==> src/rtl/muldiv_pkg.sv <==
// muldiv_pkg: funct codes and state encoding shared by the mult/div sequencer
package muldiv_pkg;
  localparam logic [5:0] FUNCT_MULTU = 6'h19;
  localparam logic [5:0] FUNCT_DIVU  = 6'h1B;
  localparam logic [5:0] FUNCT_MTHI  = 6'h11;
  localparam logic [5:0] FUNCT_MTLO  = 6'h13;
  localparam logic [1:0] S_IDLE = 2'd0;
  localparam logic [1:0] S_MUL  = 2'd1;
  localparam logic [1:0] S_DIV  = 2'd2;
  localparam logic [1:0] S_DONE = 2'd3;
endpackage

==> src/rtl/muldiv_addsub.sv <==
// muldiv_addsub: WIDTH+1-bit adder/subtractor; y[WIDTH] is carry on add, borrow on sub
module muldiv_addsub #(
  parameter int WIDTH = 32
) (
  input  logic [WIDTH-1:0] a,
  input  logic [WIDTH-1:0] b,
  input  logic             sub,
  output logic [WIDTH:0]   y
);
  assign y = {1'b0, a} + ({1'b0, b} ^ {(WIDTH+1){sub}}) + {{WIDTH{1'b0}}, sub};
endmodule

==> src/rtl/muldiv_sequencer.sv <==
// muldiv_sequencer: iterative MULTU/DIVU unit owning HI/LO, plus MTHI/MTLO writes
module muldiv_sequencer
  import muldiv_pkg::*;
#(
  parameter int WIDTH = 32
) (
  input  logic             clk,
  input  logic             reset,
  input  logic             start,
  input  logic [5:0]       funct,
  input  logic [WIDTH-1:0] rs_data,
  input  logic [WIDTH-1:0] rt_data,
  output logic             busy,
  output logic             done,
  output logic [WIDTH-1:0] hi,
  output logic [WIDTH-1:0] lo
);
  localparam int CW = $clog2(WIDTH);
  logic [1:0]       state_q, state_d;
  logic [CW-1:0]    cnt_q, cnt_d;
  logic [WIDTH-1:0] hi_q, hi_d, lo_q, lo_d, opnd_q, opnd_d;
  logic             is_div, running;
  logic [WIDTH-1:0] sh_hi, as_a, as_b;
  logic [WIDTH:0]   sum;
  assign is_div  = state_q == S_DIV;
  assign running = (state_q == S_MUL) || is_div;
  assign sh_hi   = {hi_q[WIDTH-2:0], lo_q[WIDTH-1]};
  assign as_a    = is_div ? sh_hi : hi_q;
  assign as_b    = (is_div || lo_q[0]) ? opnd_q : '0;
  muldiv_addsub #(.WIDTH(WIDTH)) u_addsub (
    .a  (as_a),
    .b  (as_b),
    .sub(is_div),
    .y  (sum)
  );
  // opnd holds the multiplicand in MUL and the divisor in DIV
  always_comb begin
    state_d = state_q;
    cnt_d   = cnt_q;
    hi_d    = hi_q;
    lo_d    = lo_q;
    opnd_d  = opnd_q;
    if (running) begin
      hi_d    = is_div ? (sum[WIDTH] ? sh_hi : sum[WIDTH-1:0]) : sum[WIDTH:1];
      lo_d    = is_div ? {lo_q[WIDTH-2:0], ~sum[WIDTH]} : {sum[0], lo_q[WIDTH-1:1]};
      cnt_d   = cnt_q + CW'(1);
      state_d = (cnt_q == CW'(WIDTH-1)) ? S_DONE : state_q;
    end else begin
      state_d = S_IDLE;
      if (start) begin
        case (funct)
          FUNCT_MULTU: begin
            opnd_d  = rs_data;
            hi_d    = '0;
            lo_d    = rt_data;
            cnt_d   = '0;
            state_d = S_MUL;
          end
          FUNCT_DIVU: begin
            opnd_d  = rt_data;
            hi_d    = '0;
            lo_d    = rs_data;
            cnt_d   = '0;
            state_d = S_DIV;
          end
          FUNCT_MTHI: hi_d = rs_data;
          FUNCT_MTLO: lo_d = rs_data;
          default: ;
        endcase
      end
    end
  end
  always_ff @(posedge clk) begin
    if (!reset) begin
      state_q <= S_IDLE;
      cnt_q   <= '0;
      hi_q    <= '0;
      lo_q    <= '0;
      opnd_q  <= '0;
    end else begin
      state_q <= state_d;
      cnt_q   <= cnt_d;
      hi_q    <= hi_d;
      lo_q    <= lo_d;
      opnd_q  <= opnd_d;
    end
  end
  assign busy = running;
  assign done = state_q == S_DONE;
  assign hi   = hi_q;
  assign lo   = lo_q;
endmodule

==> config.mk <==
export PLATFORM = ihp-sg13g2
export DESIGN_NAME = muldiv_sequencer
export DESIGN_NICKNAME = d
export VERILOG_FILES = /design/src/rtl/muldiv_pkg.sv /design/src/rtl/muldiv_addsub.sv /design/src/rtl/muldiv_sequencer.sv
export SDC_FILE = /design/constraint.sdc
export NUM_CORES = 1
export LEC_CHECK = 0
export BUFFER_PORTS_ARGS = -buffer_cell sg13g2_buf_4
export CAP_MARGIN = 0
export CORE_MARGIN = 18
export CORE_UTILIZATION = 50
export CTS_CLUSTER_DIAMETER = 60
export CTS_CLUSTER_SIZE = 4
export DETAILED_ROUTE_END_ITERATION = 10
export PLACE_DENSITY = 0.7
export SYNTH_ARGS = -nofsm -noshare
export SYNTH_HDL_FRONTEND = slang
export SYNTH_HIERARCHICAL = 1
export SYNTH_SLANG_ARGS = --single-unit
==> constraint.sdc <==
create_clock -name clk -period 7.9 [get_ports clk]
set_input_delay 1.185 -clock clk [delete_from_list [all_inputs] [get_ports clk]]
set_output_delay 1.185 -clock clk [all_outputs]
set_load 0.005 [all_outputs]
==> results.txt, run 1 <==
period utilization: 62.85%
largest net degree at the start of global routing: 17
die height: 234.7 um
Post-CTS Setup Bufs: 0
status: complete, but fails checks
vias in the first global route: 10920
setup TNS: 0 ns
DIE WIDTH: 234.7 um
ANT cells: 0
Area Overhead vs Synth: 15.00%
Port-buffer cells: 138
maximum vdd drop: 3.758 mV
Non-Filler Instances: 1789
Global Route Usage Sum: 10.79%
Critical Path Most Common Cell: buf_1
Yosys warning total: 4
Slew headroom: 65.82%
total congestion overflow: 0
dpl hpwl: 37090 um
CTS Buf Count: 17
max-fanout violation count: 1
drt pass-1 iters: 4
DRT iter0 DRCs: 719
TritonCTS Sinks: 103
synth unique cells: 37
Routed Antenna Nets: 0
H-Tree Level Count: 4
Maximum Capacitance Violations: 0
synthesized netlist cell count: 1539
final-report hold violation count: 0
Clock Pin Slew Worst Setup and Hold Paths: 0.03 ns
drt total wl: 45170 um
I/O Pins: 139
initial core utilization: 50.68%
Placed Cells: 1763
Worst-Margin Slew: 0.8571 ns
CP max stage cell: nor4_1
NumNets Final: 1855
via density per instance: 6.187
sequential-to-total area share from yosys stat: 25.55%
CTS tree: built
share of layout cells above drive strength 1: 9.335%
WL/cell: 25.25 um
Skew-Pair Late Insertion Delay: 0.30 ns
number of synthesized register bits: 103
first-pass GRT wire length: 70410 um
most frequent cells in the layout: o21ai_1 (171), a21oi_1 (164), buf_1 (139), buf_4 (138), nand2_1 (127)
commonest non-fill, non-tap cell in the layout: o21ai_1
critical path class: register to register
clk root buf: buf_8
Leak: 1123 nW
CP Data Arrival Time: 5.14 ns
Mean Syn Cell Area: 12.83 um2
routability-driven placement congestion ratio: 0.5328
Remaining DRCs: 0
num rows: 52
count of pins over their slew limit: 0
# setup viols final: 0
crit-path max FO: 8
Layout Utilization: 58.28%
maximum single-stage delay on the critical path: 0.37 ns
Setup Skew: 0.005909 ns
cts repair resizes: 0
Power Dens Cells: 60.62 mW/mm2
# hold bufs at CTS: 0
dominant synthesized flop cell: dfrbpq_1
failing checks: fanout limit
total die area: 0.05510 mm2
Peak Freq: 0.2014 GHz
tap cells: 0
clk buf depth: 2
antenna violations before repair: 0
mapped cell area: 0.01975 mm2
Final min period: 4.966 ns
Worst Path Required: 8.08 ns
Critical Path Start Type: register
HP Class: register to register
RSZ-0062 raised after global routing: no
core area: 0.03897 mm2
via count: 11070
CP Capture Type: register
cell type report:
cell class | instances | area (um2)
fill | 2242 | 16260
multi-input combinational | 1238 | 12860
sequential | 103 | 5046
timing repair buffer | 277 | 3012
clock buffer | 17 | 749.3
tie | 103 | 747.5
inverter | 42 | 250.4
clock inverter | 9 | 48.99
worst paths after layout:
check             slack [ns]               endpoint                    start  cells after the start
setup / recovery        2.93    hi[10]$_SDFFE_PN0P_  state_q[0]$_SDFFE_PN0P_                     30
setup reg to reg        2.93    hi[10]$_SDFFE_PN0P_  state_q[0]$_SDFFE_PN0P_                     30
hold / removal          0.32  cnt_q[3]$_SDFFE_PN0P_    cnt_q[3]$_SDFFE_PN0P_                      2
hold reg to reg         0.32  cnt_q[3]$_SDFFE_PN0P_    cnt_q[3]$_SDFFE_PN0P_                      2
power breakdown:
part / total, mW / internal, mW / switching (mW)
Sequential: 0.740 / 0.727 / 0.0131
Combinational: 0.168 / 0.0805 / 0.0874
Clock: 0.469 / 0.307 / 0.161
Total: 1.38 / 1.11 / 0.262
routing by layer:
layer	up-vias	part of all wire, %	track usage (%)	wire (um)
Metal3	315	49	18.88	21950
Metal2	4945	48	24.73	21640
Metal5	-	0.044	0	20
Metal4	6	3.5	0.08718	1559
Metal1	5803	-	-	-
cell families (layout without fill, tap and decap cells):
logic type                after synthesis  after routing  synth area share (%)
DFF                                   103            103                 25.55
xor gates and xnor gates               98             98                 7.204
muxes                                  99             99                 9.097
buffers and inverters                 197            345                 9.308
other                                   1            103               0.03676
AOI/OAI and AO/OA                     468            468                 23.84
and+or+nand+nor                       573            573                 24.96
state kept, by name (all words and copies together), names as in the netlist:
register  flops
opnd_q       32
cnt_q         5
lo           32
hi           32
state_q       2
synthesized netlist by cell type (24+ instances only):
master,number,area share [%]
nor2b_1,62,2.8
a21oi_1,164,7.5
inv_1,38,1.0
or2_1,46,2.1
nor2_1,107,3.9
and2_1,24,1.1
xor2_1,31,2.3
nand2b_1,96,4.4
o21ai_1,171,7.9
a22oi_1,60,3.3
mux2_1,99,9.1
a221oi_1,48,3.5
nand2_1,127,4.7
nor3_1,38,1.7
xnor2_1,67,4.9
buf_1,93,3.4
buf_2,26,1.2
dfrbpq_1,103,26
nand3_1,30,1.4
worst max-delay path, delay by kind of cell (launching register included):
family,cells,cell delay (ns)
xor+xnor,1,0.12
simple gates,8,1.36
mux,1,0.25
compound gates,7,0.81
flops,1,0.22
buf+inv,13,2.08
through the flow:
| step | power (mW) | cell area (um2) | hold slack, ns | setup slack (ns) |
|---|---|---|---|---|
| floorplan | 0.8470 | 20490 | 0.2755 | 4.642 |
| global placement | 0.9099 | 21910 | 0.2875 | 3.249 |
| detailed placement | 0.9118 | 21910 | 0.3010 | 3.047 |
| CTS | 1.380 | 22710 | 0.3102 | 3.023 |
| global route | 1.421 | 22710 | 0.3374 | 2.529 |
| finish | 1.377 | 22710 | 0.3202 | 2.934 |
Note: power is estimated with default switching activity, not from simulation.
==> inputs of run 2 (changes only) <==
- ABC_AREA: default -> 1
- PLACE_DENSITY: 0.7 -> 0.74
- clock period: 7.9 -> 4 ns (I/O delays scaled with it)
==> results.txt, run 2 <==
first-pass GRT wire length: 60360 um
Clock Pin Slew Worst Setup and Hold Paths: 0.03 ns
ANT cells: 0
TritonCTS Sinks: 103
Placed Cells: 1764
Remaining DRCs: 0
I/O Pins: 139
Non-Filler Instances: 1790
Worst Path Required: 4.19 ns
Critical Path Start Type: register
Port-buffer cells: 138
status: complete, but fails checks
drt pass-1 iters: 5
Metal4 Track Usage GR: 0%
core area: 0.03327 mm2
Final min period: 3.657 ns
NumNets Final: 1856
synthesized netlist cell count: 1495
CP max stage cell: dfrbpq_1
Global Route Usage Sum: 10.60%
via density per instance: 5.453
clk root buf: buf_8
die height: 219.9 um
crit-path max FO: 8
tap cells: 0
H-Tree Level Count: 4
vias in the first global route: 9890
CP Capture Type: register
routing usage on Metal3: 19.01%
RSZ-0062 raised after global routing: no
most frequent cell after synthesis: nand2_1
most frequent cells in the layout: nand2_1 (250), inv_1 (187), o21ai_1 (154), nor2_1 (139), buf_4 (138)
reg2reg start: state_q[0]$_SDFFE_PN0P_
DRT iter0 DRCs: 446
Critical Path Most Common Cell: nand2_2
mapped cell area: 0.01692 mm2
Routed Antenna Nets: 0
number of synthesized register bits: 103
end of the critical path: hi[4]$_SDFFE_PN0P_
gr busiest metal: Metal2
Reg2Reg Setup Slack: 0.34 ns
Post-CTS Setup Bufs: 0
Power Dens Cells: 134.5 mW/mm2
total congestion overflow: 0
period utilization: 91.42%
Yosys warning total: 4
final-report hold violation count: 0
synth unique cells: 30
Leak: 893.4 nW
crit path from: state_q[0]$_SDFFE_PN0P_
count of pins over their slew limit: 0
post-synth top area cell: dfrbpq_1
# setup viols final: 0
via count: 9761
Slew headroom: 77.12%
Skew-Pair Late Insertion Delay: 0.31 ns
Setup Skew: 0.01303 ns
CP Data Arrival Time: 3.85 ns
antenna violations before repair: 0
worst hold slack: 0.2841 ns
FILL cells: 1951
dominant synthesized flop cell: dfrbpq_1
Area Overhead vs Synth: 21.04%
HP Class: register to register
critical path class: register to register
CTS Buf Count: 17
drt total wl: 38060 um
CTS tree: built
Worst Reg2Reg Path Length in Cells: 43
area of the multi-input gates: 0.009945 mm2
Synth top area share: 29.83%
commonest non-fill, non-tap cell in the layout: nand2_1
total die area: 0.04837 mm2
commonest cells in the synthesized netlist: nand2_1 (250), inv_1 (178), o21ai_1 (154)
maximum vdd drop: 5.704 mV
max-fanout violation count: 1
Layout Utilization: 61.55%
share of layout cells above drive strength 1: 12.79%
DIE WIDTH: 219.9 um
setup TNS: 0 ns
sequential-to-total area share from yosys stat: 29.83%
failing checks: fanout limit
clk buf depth: 2
end of the worst register-to-register path: hi[4]$_SDFFE_PN0P_
Maximum Capacitance Violations: 0
Worst-Margin Slew: 0.5737 ns
Storage cell area: 0.005046 mm2
maximum single-stage delay on the critical path: 0.23 ns
num rows: 48
largest net degree at the start of global routing: 17
Peak Freq: 0.2735 GHz
synth top area cells: dfrbpq_1 (30%), nand2_1 (11%), o21ai_1 (8.3%)
Mean Syn Cell Area: 11.31 um2
initial core utilization: 50.85%
WL/cell: 21.26 um
routability-driven placement congestion ratio: 0.5578
dpl hpwl: 32040 um
grt Metal2 use: 23.82%
==> run 2: cell types whose count changed in the layout (fill, tap and decap cells not counted), moves of 32 or more <==
cell / delta
a21oi_1: -42
a221oi_1: -46
inv_1: +140
mux2_1: -99
nand2_1: +123
nand2_2: +58
nand3_1: +50
nor2_1: +32
nor2b_1: +34
nor3_1: -35
or2_1: -45
xnor2_1: -41
==> run 2: metal layers <==
metal,vias up,wire (um)
Metal1,5323,-
Metal3,220,18750
Metal2,4218,18170
Metal4,0,1139
Metal5,-,0
==> run 2: power breakdown <==
| part | switching [mW] | internal (mW) |
|---|---|---|
| clock network | 0.325 | 0.606 |
| registers | 0.0210 | 1.44 |
| logic | 0.208 | 0.152 |
| total | 0.554 | 2.20 |
==> run 2: worst min-delay path by stage <==
stage / from / depth (start not counted) / endpoint
final: opnd_q[28]$_SDFFE_PN0P_ / 2 / opnd_q[28]$_SDFFE_PN0P_
after detailed placement: opnd_q[26]$_SDFFE_PN0P_ / 2 / opnd_q[26]$_SDFFE_PN0P_
after global placement: opnd_q[1]$_SDFFE_PN0P_ / 2 / opnd_q[1]$_SDFFE_PN0P_
after floorplan: opnd_q[0]$_SDFFE_PN0P_ / 2 / opnd_q[0]$_SDFFE_PN0P_
after global routing: opnd_q[29]$_SDFFE_PN0P_ / 2 / opnd_q[29]$_SDFFE_PN0P_
after CTS: opnd_q[26]$_SDFFE_PN0P_ / 2 / opnd_q[26]$_SDFFE_PN0P_
==> run 2: repair_timing <==
action | 4_1_cts | 5_1_grt
endpoints found under the hold margin | 0 | 0
gates resized for setup | 0 | 2
hold buffers | 0 | 0
endpoints found under the setup margin | 0 | 9
==> run 2: layout make-up <==
| class | count | area share, % |
|---|---|---|
| clock buffer | 17 | 3.660 |
| clock inverter | 9 | 0.2393 |
| inverter | 184 | 4.962 |
| multi-input combinational | 1110 | 48.57 |
| sequential | 103 | 24.64 |
| tie | 103 | 3.651 |
| timing repair buffer | 264 | 14.28 |
==> run 2: critical path, delay by kind of cell, from the launching register on <==
kind | cells | cell delay (ns)
simple gates | 32 | 2.12
buf+inv | 9 | 1.01
flops | 1 | 0.23
compound gates | 1 | 0.11
xor+xnor | 1 | 0.09
==> run 2: logic make-up (layout without fill, tap and decap cells) <==
group | count (synthesis) | after routing | share of synthesized area, %
other | 1 | 103 | 0.04291
buffers and inverters | 281 | 474 | 11.34
AOI/OAI and AO/OA | 338 | 338 | 18.86
xor gates and xnor gates | 61 | 61 | 5.235
and+or+nand+nor | 711 | 711 | 34.69
DFF | 103 | 103 | 29.83
==> run 2: through the flow <==
stage               power [mW]  worst slack (ns)  cell area [um2]
finish                   2.754            0.3432            20480
detailed placement       1.832            0.2956            19670
global placement         1.827            0.5083            19670
floorplan                1.689            0.9141            17660
CTS                      2.767            0.2987            20470
global route             2.852          0.004987            20480
==> inputs of run 3 (changes only) <==
- MAX_ROUTING_LAYER: default -> Metal4
==> results.txt, run 3 (same netlist as run 2, synthesis figures left out) <==
Critical Path Most Common Cell: nand2_2
Hold EP: opnd_q[28]$_SDFFE_PN0P_
Peak Freq: 0.2735 GHz
setup TNS: 0 ns
combinational fraction of design power: 13.1%
TritonCTS Sinks: 103
Reg2Reg Setup Slack: 0.34 ns
Hold Crit Depth: 2
antenna violations before repair: 0
Maximum Capacitance Violations: 0
DRT iter0 DRCs: 423
drt pass-1 iters: 5
Routed Antenna Nets: 0
vias in the first global route: 9943
routability-driven placement congestion ratio: 0.6976
Global Route Usage Sum: 14.70%
dpl hpwl: 32040 um
via density per instance: 5.465
CP Data Arrival Time: 3.85 ns
tap cells: 0
Metal3 wire length: 18780 um
failing checks: fanout limit
status: complete, but fails checks
initial core utilization: 50.85%
cts repair resizes: 0
Clock Pin Slew Worst Setup and Hold Paths: 0.03 ns
total die area: 0.04837 mm2
Post-CTS Setup Bufs: 0
most frequent cells in the layout: nand2_1 (250), inv_1 (187), o21ai_1 (154), nor2_1 (139), buf_4 (138)
WL/cell: 21.29 um
Worst-Margin Slew: 0.5403 ns
NumNets Final: 1856
Clock power frac: 33.9%
Critical Path Start Type: register
share of layout cells above drive strength 1: 12.79%
Setup Skew: 0.008530 ns
Non-Filler Instances: 1790
DIE WIDTH: 219.9 um
max-fanout violation count: 1
period utilization: 91.42%
I/O Pins: 139
die height: 219.9 um
CTS Buf Count: 17
maximum vdd drop: 5.702 mV
Final min period: 3.657 ns
first-pass GRT wire length: 60490 um
Remaining DRCs: 0
Area Overhead vs Synth: 21.04%
Placed Cells: 1764
total congestion overflow: 0
num rows: 48
maximum single-stage delay on the critical path: 0.23 ns
CP Capture Type: register
worst hold path startpoint: opnd_q[28]$_SDFFE_PN0P_
core area: 0.03327 mm2
clk buf depth: 2
Internal: 2.199 mW
HP Class: register to register
clk root buf: buf_8
Power Dens Cells: 134.7 mW/mm2
critical path class: register to register
CTS tree: built
crit-path max FO: 8
Port-buffer cells: 138
sw frac: 20.24%
CP max stage cell: dfrbpq_1
via count: 9782
drt total wl: 38110 um
Worst Path Required: 4.19 ns
DRT Metal2 WL: 18210 um
largest net degree at the start of global routing: 17
final-report hold violation count: 0
end of the worst register-to-register path: hi[4]$_SDFFE_PN0P_
sequential power share: 53.0%
Switching Power: 558.0 uW
# hold bufs at CTS: 0
Worst Reg2Reg Path Length in Cells: 43
routed wl Metal4: 1123 um
RSZ-0062 raised after global routing: no
reg2reg start: state_q[0]$_SDFFE_PN0P_
ANT cells: 0
Leak: 893.4 nW
Slew headroom: 78.45%
commonest non-fill, non-tap cell in the layout: nand2_1
count of pins over their slew limit: 0
Skew-Pair Late Insertion Delay: 0.31 ns
H-Tree Level Count: 4
# setup viols final: 0
[run 3: cell counts in the layout (fill, tap and decap cells not counted)]
Identical to the previous run, type by type.
[run 3: layout make-up]
class	count	area (um2)
fillers	1951	12790
multi-input cells	1110	9945
flip-flops and latches	103	5046
repair buffers	264	2923
inverters	184	1016
clock buffers	17	749.3
tie cells	103	747.5
clock inverters	9	48.99
[run 3: worst max-delay path by stage]
stage	start	to	slack, ns	depth (start not counted)
global route	state_q[0]$_SDFFE_PN0P_	hi[4]$_SDFFE_PN0P_	0.009	43
global placement	state_q[0]$_SDFFE_PN0P_	hi[3]$_SDFFE_PN0P_	0.51	42
CTS	state_q[0]$_SDFFE_PN0P_	hi[4]$_SDFFE_PN0P_	0.30	42
finish	state_q[0]$_SDFFE_PN0P_	hi[4]$_SDFFE_PN0P_	0.34	43
floorplan	state_q[1]$_SDFFE_PN0P_	hi[25]$_SDFFE_PN0P_	0.91	42
detailed placement	state_q[0]$_SDFFE_PN0P_	hi[4]$_SDFFE_PN0P_	0.30	42
[run 3: through the flow]
stage	hold WS, ns	power [mW]	util, %	setup slack [ns]	instance area, um2
2_1_floorplan	0.2639	1.689	-	0.9141	17660
3_5_place_dp	0.2791	1.832	59.14	0.2956	19670
6_report	0.2840	2.758	61.55	0.3433	20480
5_1_grt	0.2976	2.853	61.55	0.009204	20480
4_1_cts	0.2880	2.767	61.53	0.2987	20470
3_3_place_gp	0.2751	1.827	59.14	0.5083	19670
[run 3: routing by layer]
metal   up-vias  GRT usage [%]  part of all wire (%)
Metal1     5324              -                     -
Metal2     4206          23.75                    48
Metal3      252          19.10                    49
Metal4        0              0                   2.9
Metal5        -              -                     0
[run 3: worst max-delay path, delay by kind of cell, from the launching register on]
| family | cells | cell delay, ns |
|---|---|---|
| buffers and inverters | 9 | 1.01 |
| XOR/XNOR | 1 | 0.09 |
| AO/OA/AOI/OAI | 1 | 0.09 |
| flip-flops | 1 | 0.23 |
| AND/OR/NAND/NOR | 32 | 2.11 |
[run 3: power groups by stage]
stage / registers, mW / clock network (mW) / logic [mW]
6_report: 1.46 / 0.935 / 0.361
2_1_floorplan: 1.47 / 0 / 0.221
3_3_place_gp: 1.48 / 0 / 0.351
5_1_grt: 1.47 / 0.983 / 0.404
4_1_cts: 1.46 / 0.947 / 0.358
3_5_place_dp: 1.48 / 0 / 0.356
